## src/rtl/fsm_control_param_if.sv

```systemverilog
// Control/status bundle between software-facing control and the FIFO supervisor.
// master drives requests and FIFO flags; slave returns thresholds and status.
interface fsm_control_param_if #(
  parameter int NUM_FIFOS = 5,
  parameter int TH_W      = 4
);
  logic                      init;
  logic [NUM_FIFOS*TH_W-1:0] umbral_in;
  logic [NUM_FIFOS-1:0]      fifo_error;
  logic [NUM_FIFOS-1:0]      fifo_empty;
  logic                      error_clear;
  logic [NUM_FIFOS*TH_W-1:0] umbral_out;
  logic                      active;
  logic                      idle;
  logic [NUM_FIFOS-1:0]      error;
  logic [2:0]                state;

  modport master (
    output init, umbral_in, fifo_error, fifo_empty, error_clear,
    input  umbral_out, active, idle, error, state
  );

  modport slave (
    input  init, umbral_in, fifo_error, fifo_empty, error_clear,
    output umbral_out, active, idle, error, state
  );
endinterface

```

## src/rtl/fsm_control_param.sv

```systemverilog
// N-FIFO flow-control supervisor: threshold capture, idle/active status, sticky errors.
// Moore outputs, all registered: every status change appears one edge after the causing input.
module fsm_control_param #(
  parameter int NUM_FIFOS   = 5,
  parameter int TH_W        = 4,
  parameter int IDLE_CYCLES = 3
) (
  input logic                 clk,
  input logic                 reset,
  fsm_control_param_if.slave  ctrl
);

  typedef enum logic [2:0] {
    S_RESET  = 3'd0,
    S_INIT   = 3'd1,
    S_IDLE   = 3'd2,
    S_ACTIVE = 3'd3,
    S_ERROR  = 3'd4
  } state_e;

  localparam int UW = NUM_FIFOS * TH_W;
  localparam int EW = (IDLE_CYCLES < 1) ? 1 : $clog2(IDLE_CYCLES + 1);
  localparam logic [EW-1:0] ECNT_LAST = EW'(IDLE_CYCLES - 1);

  state_e               state_q, state_d;
  logic [EW-1:0]        ecnt_q, ecnt_d;
  logic [UW-1:0]        umbral_q, umbral_d;
  logic [NUM_FIFOS-1:0] error_q, error_d;
  logic                 idle_q, active_q;

  logic any_err;
  logic all_empty;

  assign any_err   = |ctrl.fifo_error;
  assign all_empty = &ctrl.fifo_empty;

  // Priority in every non-RESET state: error, then init, then the local condition.
  always_comb begin
    state_d  = state_q;
    ecnt_d   = '0;
    umbral_d = umbral_q;
    error_d  = error_q;
    unique case (state_q)
      S_RESET: begin
        state_d = S_INIT;
      end
      S_INIT: begin
        umbral_d = ctrl.umbral_in;
        if (any_err) begin
          state_d = S_ERROR;
          error_d = ctrl.fifo_error;
        end else if (!ctrl.init) begin
          state_d = S_IDLE;
        end
      end
      S_IDLE: begin
        if (any_err) begin
          state_d = S_ERROR;
          error_d = ctrl.fifo_error;
        end else if (ctrl.init) begin
          state_d = S_INIT;
        end else if (!all_empty) begin
          state_d = S_ACTIVE;
        end
      end
      S_ACTIVE: begin
        if (any_err) begin
          state_d = S_ERROR;
          error_d = ctrl.fifo_error;
        end else if (ctrl.init) begin
          state_d = S_INIT;
        end else if (all_empty) begin
          if (ecnt_q == ECNT_LAST) begin
            state_d = S_IDLE;
          end else begin
            ecnt_d = ecnt_q + EW'(1);
          end
        end
      end
      S_ERROR: begin
        // A clear wins over errors arriving on the same edge.
        if (ctrl.error_clear) begin
          state_d = S_IDLE;
          error_d = '0;
        end else begin
          error_d = error_q | ctrl.fifo_error;
        end
      end
      default: begin
        state_d = S_RESET;
      end
    endcase
  end

  always_ff @(posedge clk or negedge reset) begin
    if (!reset) begin
      state_q  <= S_RESET;
      ecnt_q   <= '0;
      umbral_q <= '0;
      error_q  <= '0;
      idle_q   <= 1'b0;
      active_q <= 1'b0;
    end else begin
      state_q  <= state_d;
      ecnt_q   <= ecnt_d;
      umbral_q <= umbral_d;
      error_q  <= error_d;
      idle_q   <= (state_d == S_IDLE);
      active_q <= (state_d == S_ACTIVE);
    end
  end

  assign ctrl.state      = state_q;
  assign ctrl.idle       = idle_q;
  assign ctrl.active     = active_q;
  assign ctrl.error      = error_q;
  assign ctrl.umbral_out = umbral_q;

endmodule

```

## src/flat_wrapper.sv

```systemverilog
// flat-port wrapper written by rule: the top's interface ports become plain ports
module fsm_control_param_flat 
#(
  parameter int NUM_FIFOS   = 5,
  parameter int TH_W        = 4,
  parameter int IDLE_CYCLES = 3
)
  (clk, reset, ctrl_init, ctrl_umbral_in, ctrl_fifo_error, ctrl_fifo_empty, ctrl_error_clear, ctrl_umbral_out, ctrl_active, ctrl_idle, ctrl_error, ctrl_state);
  fsm_control_param_if #(.NUM_FIFOS(NUM_FIFOS), .TH_W(TH_W)) ctrl_i ();
  input logic clk;
  input logic reset;
  input wire logic [$bits(ctrl_i.init)-1:0] ctrl_init;
  input wire logic [$bits(ctrl_i.umbral_in)-1:0] ctrl_umbral_in;
  input wire logic [$bits(ctrl_i.fifo_error)-1:0] ctrl_fifo_error;
  input wire logic [$bits(ctrl_i.fifo_empty)-1:0] ctrl_fifo_empty;
  input wire logic [$bits(ctrl_i.error_clear)-1:0] ctrl_error_clear;
  output wire logic [$bits(ctrl_i.umbral_out)-1:0] ctrl_umbral_out;
  output wire logic [$bits(ctrl_i.active)-1:0] ctrl_active;
  output wire logic [$bits(ctrl_i.idle)-1:0] ctrl_idle;
  output wire logic [$bits(ctrl_i.error)-1:0] ctrl_error;
  output wire logic [$bits(ctrl_i.state)-1:0] ctrl_state;
  assign ctrl_i.init = ctrl_init;
  assign ctrl_i.umbral_in = ctrl_umbral_in;
  assign ctrl_i.fifo_error = ctrl_fifo_error;
  assign ctrl_i.fifo_empty = ctrl_fifo_empty;
  assign ctrl_i.error_clear = ctrl_error_clear;
  assign ctrl_umbral_out = ctrl_i.umbral_out;
  assign ctrl_active = ctrl_i.active;
  assign ctrl_idle = ctrl_i.idle;
  assign ctrl_error = ctrl_i.error;
  assign ctrl_state = ctrl_i.state;
  fsm_control_param #(.NUM_FIFOS(NUM_FIFOS), .TH_W(TH_W), .IDLE_CYCLES(IDLE_CYCLES)) u_core (.clk(clk), .reset(reset), .ctrl(ctrl_i));
endmodule
```

## config.mk

```make
export PLATFORM = asap7
export DESIGN_NAME = fsm_control_param_flat
export DESIGN_NICKNAME = d
export VERILOG_FILES = /design/src/rtl/fsm_control_param_if.sv /design/src/rtl/fsm_control_param.sv /design/src/flat_wrapper.sv
export SDC_FILE = /design/constraint.sdc
export NUM_CORES = 1
export LEC_CHECK = 0
export BUFFER_PORTS_ARGS = -buffer_cell BUFx2_ASAP7_75t_R
export CORE_UTILIZATION = 54
export CORNER = TC
export CTS_CLUSTER_DIAMETER = 5
export CTS_CLUSTER_SIZE = 30
export DETAILED_ROUTE_END_ITERATION = 7
export PLACE_DENSITY = 0.88
export SYNTH_ARGS = -nofsm -noshare
export SYNTH_HDL_FRONTEND = slang
export SYNTH_SLANG_ARGS = --single-unit
```

## constraint.sdc

```tcl
# times in ps, capacitances in fF
create_clock -name clk -period 595 [get_ports clk]
set_input_delay 119 -clock clk [delete_from_list [all_inputs] [get_ports clk]]
set_output_delay 119 -clock clk [all_outputs]
set_load 5 [all_outputs]
```

==> results.md, run 1 <==
- M4 WL: 76 µm
- Vias: 1747
- FFs w/ async S/R, synth: 100%
- Clk buf depth: 2
- Final setup viols: 0
- CTS sink count: 32
- GR Util All Layers: 8.07%
- Commonest cells post-synth: INVx1, DFFASRHQNx1, AND2x2
- PwrDens: 11800 nW/µm²
- Max Cap Viol: 0
- Largest net degree at the start of global routing: 33
- DRT M2 WL: 145 µm
- Worst-Skew Late Latency: 51 ps
- Netlist cell types: 23
- Crit path kind: register to output port
- Vias in the first global route: 1668
- Pins Over Slew Limit: 0
- Core area: 39.9 µm²
- Slew HR: 56.7%
- IO Port Bufs: 63
- Fin nets: 288
- Share of layout cells above drive strength 1: 41.6%
- CP top delay family: flip-flops
- Total grt overflow: 0
- F_max: 2940 MHz
- H-tree levels: 2
- Reg clk slew, reported paths: 31 ps
- GP Congestion: 0.522
- Seq/Total Area, Yosys: 53.5%
- Via density: 5.80
- Crit-path slowest cell: DFFASRHQNx1
- Arrival time at the worst endpoint: 221 ps
- CP Max Fanout: 12
- Iteration-0 DRC Markers: 28
- Largest cells by area after synthesis: DFFASRHQNx1, AND2x2, AO21x1
- Crit path launch type: register
- Max VDD drop: 3.71 mV
- Dpl hpwl: 337 µm
- Yosys warning total: 1
- Total power: 359 µW
- TritonRoute pass-1 iters: 4
- Routed len/inst: 1.43 µm
- Die W: 8.48 µm
- Initial Utilization: 56.9%
- WL final: 431 µm
- Critical Path End Type: output port
- Diode count: 0
- Top Layer Used: M5
- Post-cts gate resize count: 0
- Part of the cycle the worst path needs: 57.2%
- CTS root buf: BUFx2
- Status: finished clean
- Total clock buffers created by CTS: 5
- CTS tree: built
- Post-CTS Hold Fix Bufs: 0
- Setup bufs post-CTS: 0
- Antenna-violating nets left: 0
- Row cnt: 23
- Most area-hungry cell type in the Yosys netlist: DFFASRHQNx1
- Remaining DRCs: 0
- Boundary pin count: 64
- Synth Register Bits: 32
- Syn Inst Count: 160
- Cell Area, Synth: 22.7 µm²
- Fin cells: 301
- CP bufs+invs: 2
- RSZ-0062 raised after global routing: no
- Slowest stage delay, CP: 104 ps
- Die Y: 8.48 µm
- Tightest Pin Transition: 139 ps
- First-pass GRT wire length: 717 µm
- Count leader, synth: INVx1
- Min cycle time layout: 340 ps
- Syn_area_per_cell: 0.142 µm²
- Leakage: 0.0195 µW
- WP data required: 476 ps
- Final Skew: 4.22 ps
- Worst path cell trace: INVx2, BUFx2
- M3 Routed Length: 185 µm
- Fin. Hold Viols: 0
- Main synth FF type: DFFASRHQNx1
- Synth top area share: 53.5%
- Area growth from synthesis to layout: 34.1%
- Hold Path Class: register to register
- Die ar.: 71.9 µm²
- Fillers: 212
- Setup TNS: 0 ps
- Placed instance count: 293
## layer usage
metal,vias up,global-route usage (%)
M7,-,0
M6,0,0
M5,0,3.50
M4,35,5.24
M3,145,14.9
M2,902,16.5
M1,665,-
## kinds of logic after synthesis
logic type	share of synthesized area, %
AOI/OAI and AO/OA	19.3
buffers and inverters	9.70
DFF	53.5
other	0.193
and+or+nand+nor	17.3
## placed cells by master, fill, tap and decap left out, types with 2 or more instances in the layout
cell,n
OA211x2,2
BUFx2,68
TIEHIx1,32
AOI211x1,6
AO32x1,4
AOI21x1,4
NOR2x1,3
AND2x2,20
OR3x1,4
AND3x1,3
BUFx10,2
OR2x2,4
INVx2,2
DFFASRHQNx1,32
AO21x1,19
AND5x1,2
INVx1,36
OA21x2,5
## per-stage QoR
stage          setup slack, ps  cell area, µm²  utilization [%]  hold slack [ps]
2_1_floorplan              310            24.0                -             57.1
3_3_place_gp               284            29.5             73.8             60.6
3_5_place_dp               283            29.5             73.8             59.5
4_1_cts                    255            30.4             76.2             60.6
5_1_grt                    245            30.4             76.2             62.9
6_report                   255            30.4             76.2             59.2
## power by group
group	internal, µW	total (µW)	switching (µW)	leakage [µW]
Combinational	78.3	193	115	0.0130
Clock	28.1	49.3	21.2	0.00119
Sequential	99.5	116	16.7	0.00537
Total	206	359	153	0.0195
## worst paths after layout
kind	from	to	slack (ps)	depth (start not counted)
setup reg to reg	u_core.ctrl.state[2]$_DFF_PN0_	u_core.ctrl.umbral_out[10]$_DFFE_PN0P_	301	4
min in group asynchronous	reset	u_core.ctrl.umbral_out[18]$_DFFE_PN0P_	86	1
hold / removal	u_core.ecnt_q[0]$_DFF_PN0_	u_core.ecnt_q[1]$_DFF_PN0_	59	1
hold reg to reg	u_core.ecnt_q[0]$_DFF_PN0_	u_core.ecnt_q[1]$_DFF_PN0_	59	1
max in group asynchronous	reset	u_core.ctrl.umbral_out[11]$_DFFE_PN0P_	475	1
setup / recovery	u_core.ctrl.state[2]$_DFF_PN0_	ctrl_state[2]	255	2
## registers in the layout, summed over array words and instances (netlist names)
signal	cells
u_core.ctrl.state	3
u_core.ctrl.idle	1
u_core.ecnt_q	2
u_core.ctrl.umbral_out	20
u_core.ctrl.error	5
u_core.ctrl.active	1
## cell type report
class                           count  area (µm²)  area share (%)
Clock buffer                        8       0.948            3.12
Multi-Input combinational cell     82        8.31            27.3
Tie cell                           32        1.40            4.60
Tap cell                           46        1.34            4.41
Inverter                           38        1.69            5.56
Timing Repair Buffer               63        4.59            15.1
Sequential cell                    32        12.1            39.9
No activity file was read; power rests on OpenSTA's default activity.
==> inputs of run 2 (changes only) <==
Settings changed: CORE_UTILIZATION 54 to 45, PLACE_DENSITY 0.88 to 0.78.
Clock period 595 ps to 274 ps, I/O delays scaled along.
==> run 2 against run 1 <==
Clock skew hardly changed. Core utilization fell by 14 points. Global-route usage fell by 1.2 points. Power increased by 120%. Sequential share of layout area down 0.75 points. Count of clock-buffer cells in the layout unchanged. Cell count is 3.3% higher. Non-clock buffer count is 4 higher. First-iteration DRC count rose by 32%. Critical endpoint is now ctrl_state[0]. Largest power group unchanged. Combinational power up 130%.
==> results.md, run 2 (same netlist as run 1, synthesis figures left out) <==
- Status: finished clean
- Crit-path slowest cell: DFFASRHQNx1
- Diode count: 0
- Area taken by multi-input logic gates: 8.31 µm²
- Setup slack, reg-to-reg: 31 ps
- Die ar.: 82.8 µm²
- CTS sink count: 32
- Largest net degree at the start of global routing: 33
- Via density: 5.68
- Slew HR: 55.4%
- Total power: 791 µW
- Placed cell areas: 30.0 µm²
- PwrDens: 25500 nW/µm²
- CP Max Fanout: 9
- Crit path launch type: register
- Final setup viols: 0
- H-tree levels: 2
- Die W: 9.10 µm
- Initial Utilization: 45.7%
- First-pass GRT wire length: 713 µm
- R2r endpoint: u_core.ctrl.umbral_out[19]$_DFFE_PN0P_
- Slowest stage delay, CP: 93 ps
- Reg clk slew, reported paths: 30 ps
- RSZ-0062 raised after global routing: no
- Post-CTS Hold Fix Bufs: 0
- Commonest non-fill, non-tap cell in the layout: BUFx2
- Sequential Area: 12.1 µm²
- IO Port Bufs: 63
- CTS root buf: BUFx2
- Critical Path Sink: ctrl_state[0]
- Part of the cycle the worst path needs: 93.4%
- Most frequent cells in the layout: BUFx2, INVx1, DFFASRHQNx1, TIEHIx1, AND2x2
- Routed len/inst: 1.41 µm
- Fin. Hold Viols: 0
- TritonRoute pass-1 iters: 2
- Fin nets: 292
- Area growth from synthesis to layout: 36.6%
- Hold Path Class: primary input to asynchronous set/reset pin
- Share of layout cells above drive strength 1: 42.5%
- Post-cts gate resize count: 0
- Reg2Reg Launch Point: u_core.ctrl.state[0]$_DFF_PN0_
- F_max: 3910 MHz
- GP Congestion: 0.528
- Clk buf depth: 2
- WL final: 439 µm
- Total clock buffers created by CTS: 5
- Fin cells: 311
- Core area: 49.7 µm²
- Min cycle time layout: 256 ps
- Max VDD drop: 5.12 mV
- Setup TNS: 0 ps
- CTS tree: built
- GR Util All Layers: 6.89%
- Worst-Skew Late Latency: 50 ps
- Worst path cell trace: INVx2, BUFx2
- Post-route core utilization: 62.4%
- Remaining DRCs: 0
- Fillers: 288
- CP startpoint: u_core.ctrl.state[0]$_DFF_PN0_
- Final instance area: 31.0 µm²
- Total grt overflow: 0
- Antenna-violating nets left: 0
- Arrival time at the worst endpoint: 201 ps
- Vias: 1768
- Final Skew: 4.24 ps
- Boundary pin count: 64
- Max Cap Viol: 0
- Iteration-0 DRC Markers: 37
- R2R cell count: 5
- Leakage: 0.0202 µW
- Row cnt: 26
- Setup bufs post-CTS: 0
- Placed instance count: 303
- Tightest Pin Transition: 143 ps
- Crit path kind: register to output port
- Dpl hpwl: 343 µm
- Largest register FFs: 20
- Die Y: 9.10 µm
- Critical Path End Type: output port
- Vias in the first global route: 1708
- Pins Over Slew Limit: 0
- WP data required: 219 ps
run 2: cell types whose count changed in the layout (fill, tap and decap cells not counted), sizes merged:
| cell | change |
|---|---|
| BUF | +4 |
run 2: routing by layer:
metal / track usage, % / up-vias / routed length, µm
M7: 0 / - / 0
M6: 0 / 0 / 0
M5: 2.74 / 0 / 25
M4: 4.21 / 33 / 70
M3: 12.9 / 139 / 192
M2: 14.2 / 923 / 150
M1: - / 673 / -
run 2: worst max-delay path: cells and delay by family (launching register included):
family | cells | cell delay, ps
flip-flops | 1 | 93
buffers and inverters | 2 | 56
run 2: area by class of cell:
class,count,area share [%]
timing repair buffer,67,16.1
multi-input combinational,82,26.8
inverter,38,5.46
tie,32,4.52
sequential,32,39.1
clock buffer,8,3.06
tap,52,4.89
run 2: how the worst min path moves through the flow:
stage                     slack [ps]  cells after the start                  startpoint                                    end
after floorplan                   34                      0                       reset           u_core.ctrl.active$_DFF_PN0_
after global placement            58                      1  u_core.ecnt_q[0]$_DFF_PN0_             u_core.ecnt_q[1]$_DFF_PN0_
after detailed placement          58                      1  u_core.ecnt_q[0]$_DFF_PN0_             u_core.ecnt_q[1]$_DFF_PN0_
after CTS                         23                      3          ctrl_fifo_error[2]       u_core.ctrl.error[2]$_DFFE_PN0P_
after global routing              21                      3          ctrl_fifo_error[2]       u_core.ctrl.error[2]$_DFFE_PN0P_
final                             22                      1                       reset  u_core.ctrl.umbral_out[1]$_DFFE_PN0P_
run 2: where the power goes:
group / leakage (µW) / switching (µW) / total, µW / internal (µW)
clock network: 0.00119 / 46.0 / 107 / 61.1
registers: 0.00537 / 25.9 / 242 / 216
logic: 0.0136 / 262 / 442 / 180
total: 0.0202 / 333 / 791 / 457
run 2: stage by stage:
stage,hold WS (ps),setup WS (ps)
5_1_grt,20.7,12.6
6_report,21.9,18.2
3_5_place_dp,58.0,23.9
3_3_place_gp,57.6,27.2
2_1_floorplan,33.6,51.0
4_1_cts,23.4,19.5
==> inputs of run 3 (changes only) <==
Settings changed: CELL_PAD_IN_SITES_DETAIL_PLACEMENT set to 0, CELL_PAD_IN_SITES_GLOBAL_PLACEMENT set to 2, CORE_UTILIZATION 45 to 28.
==> run 3 against run 2 <==
Fmax decreased by 0.17%. First-iteration DRC count down 35%. Via count is 0.96% lower. Register-to-register slack lost 3 ps. Clock skew increased by 1.7 ps. Core utilization shrank 23 points. Cell area is 0.61% higher. Hold slack worse by 2.3 ps. Critical path depth stayed put. Combinational power is essentially flat. Setup slack got worse by 0.45 ps. Largest power group unchanged. Highest routed layer unchanged.
==> results.md, run 3 (same netlist as run 1, synthesis figures left out) <==
- CP bufs+invs: 2
- Crit path launch type: register
- Final worst setup slack: 17.8 ps
- CTS sink count: 32
- Row cnt: 33
- Worst path cell trace: INVx2, BUFx2
- Slowest stage delay, CP: 94 ps
- Reg2Reg Launch Point: u_core.ctrl.state[0]$_DFF_PN0_
- Initial Utilization: 28.4%
- Via density: 5.39
- IO Port Bufs: 63
- Total grt overflow: 0
- Commonest non-fill, non-tap cell in the layout: BUFx2
- Crit path kind: register to output port
- PwrDens: 24800 nW/µm²
- Max Cap Viol: 0
- Post-cts gate resize count: 0
- Post-CTS Hold Fix Bufs: 0
- Clk buf depth: 2
- CP Max Fanout: 9
- Slew HR: 54.9%
- Setup slack, reg-to-reg: 27 ps
- M3 Routed Length: 211 µm
- WP data required: 219 ps
- Worst-Skew Late Latency: 51 ps
- Most frequent cells in the layout: BUFx2, INVx1, DFFASRHQNx1, TIEHIx1, AND2x2
- Post-placement setup slack: 24.9 ps
- First-pass GRT wire length: 776 µm
- Setup TNS: 0 ps
- CTS tree: built
- Hold Path Class: primary input to asynchronous set/reset pin
- GR Util All Layers: 4.93%
- Boundary pin count: 64
- Total clock buffers created by CTS: 5
- Crit-path slowest cell: DFFASRHQNx1
- H-tree levels: 2
- TritonRoute pass-1 iters: 2
- Die W: 11.0 µm
- Area growth from synthesis to layout: 37.5%
- Die Y: 11.0 µm
- F_max: 3900 MHz
- Largest net degree at the start of global routing: 33
- Antenna-violating nets left: 0
- Fin. Hold Viols: 0
- M4 WL: 48 µm
- WL final: 476 µm
- Diode count: 0
- Vias: 1751
- Max VDD drop: 3.69 mV
- Setup bufs post-CTS: 0
- Iteration-0 DRC Markers: 24
- Final Skew: 5.95 ps
- Dpl hpwl: 362 µm
- Fillers: 439
- Final setup viols: 0
- Min cycle time layout: 256 ps
- Arrival time at the worst endpoint: 201 ps
- R2R cell count: 5
- Core area: 79.9 µm²
- CTS root buf: BUFx2
- Fin nets: 292
- Status: finished clean
- Part of the cycle the worst path needs: 93.5%
- Vias in the first global route: 1774
- Die ar.: 121 µm²
- GP Congestion: 0.527
- Leakage: 0.0198 µW
- Critical Path End Type: output port
- DRT M2 WL: 189 µm
- Largest register FFs: 20
- Share of layout cells above drive strength 1: 42.5%
- Tightest Pin Transition: 144 ps
- R2r endpoint: u_core.ctrl.umbral_out[16]$_DFFE_PN0P_
- Routed len/inst: 1.46 µm
- Pins Over Slew Limit: 0
- RSZ-0062 raised after global routing: no
- Reg clk slew, reported paths: 33 ps
- Remaining DRCs: 0
- CP top delay family: flip-flops
run 3: how the worst max path moves through the flow:
stage / startpoint / end / cells after the start
final: u_core.ctrl.state[0]$_DFF_PN0_ / ctrl_state[0] / 2
after global routing: u_core.ctrl.state[0]$_DFF_PN0_ / ctrl_state[0] / 2
after CTS: u_core.ctrl.state[0]$_DFF_PN0_ / ctrl_state[0] / 2
after detailed placement: ctrl_fifo_error[4] / u_core.ctrl.active$_DFF_PN0_ / 5
after global placement: ctrl_fifo_error[2] / u_core.ctrl.active$_DFF_PN0_ / 5
after floorplan: u_core.ctrl.state[1]$_DFF_PN0_ / u_core.ctrl.active$_DFF_PN0_ / 5
run 3: final cells by class:
cell class                      count  area, µm²  share of cell area (%)
Sequential cell                    32       12.1                    38.9
Multi-Input combinational cell     82       8.31                    26.6
Timing Repair Buffer               67       4.94                    15.8
Tap cell                           66       1.92                    6.17
Inverter                           38       1.69                    5.42
Tie cell                           32       1.40                    4.49
Clock buffer                        7      0.714                    2.29
Clock inverter                      1     0.0729                   0.234
run 3: stage by stage:
stage / instance area, µm² / hold WS (ps) / total power (µW) / instances / util [%]
after floorplan: 24.0 / 33.6 / 585 / 191 / -
after global placement: 30.4 / 58.9 / 690 / 317 / 38.1
after detailed placement: 30.4 / 59.7 / 690 / 317 / 38.1
after CTS: 31.2 / 22.2 / 781 / 325 / 39.0
after global routing: 31.2 / 22.0 / 804 / 325 / 39.0
final: 31.2 / 19.6 / 774 / 325 / 39.0
run 3: metal layers:
layer / share of wire, % / GRT usage (%) / vias up
M5: 5.7 / 1.96 / 0
M3: 44 / 9.40 / 105
M6: 0 / 0 / 0
M4: 10 / 2.64 / 34
M7: 0 / 0 / -
M2: 40 / 10.3 / 939
M1: - / - / 673
run 3: power by group:
part / leakage (µW) / switching, µW / internal, µW
sequential: 0.00537 / 26.8 / 216
combinational: 0.0135 / 262 / 178
clock: 0.000895 / 46.9 / 44.4
total: 0.0198 / 335 / 438
run 3: worst register-to-register path, stage by stage, from the launching register on:
cell and delay [ps]:
DFFASRHQNx1 94, INVx2 24, AND3x1 28, BUFx3 35, AND2x2 32, AO21x1 16
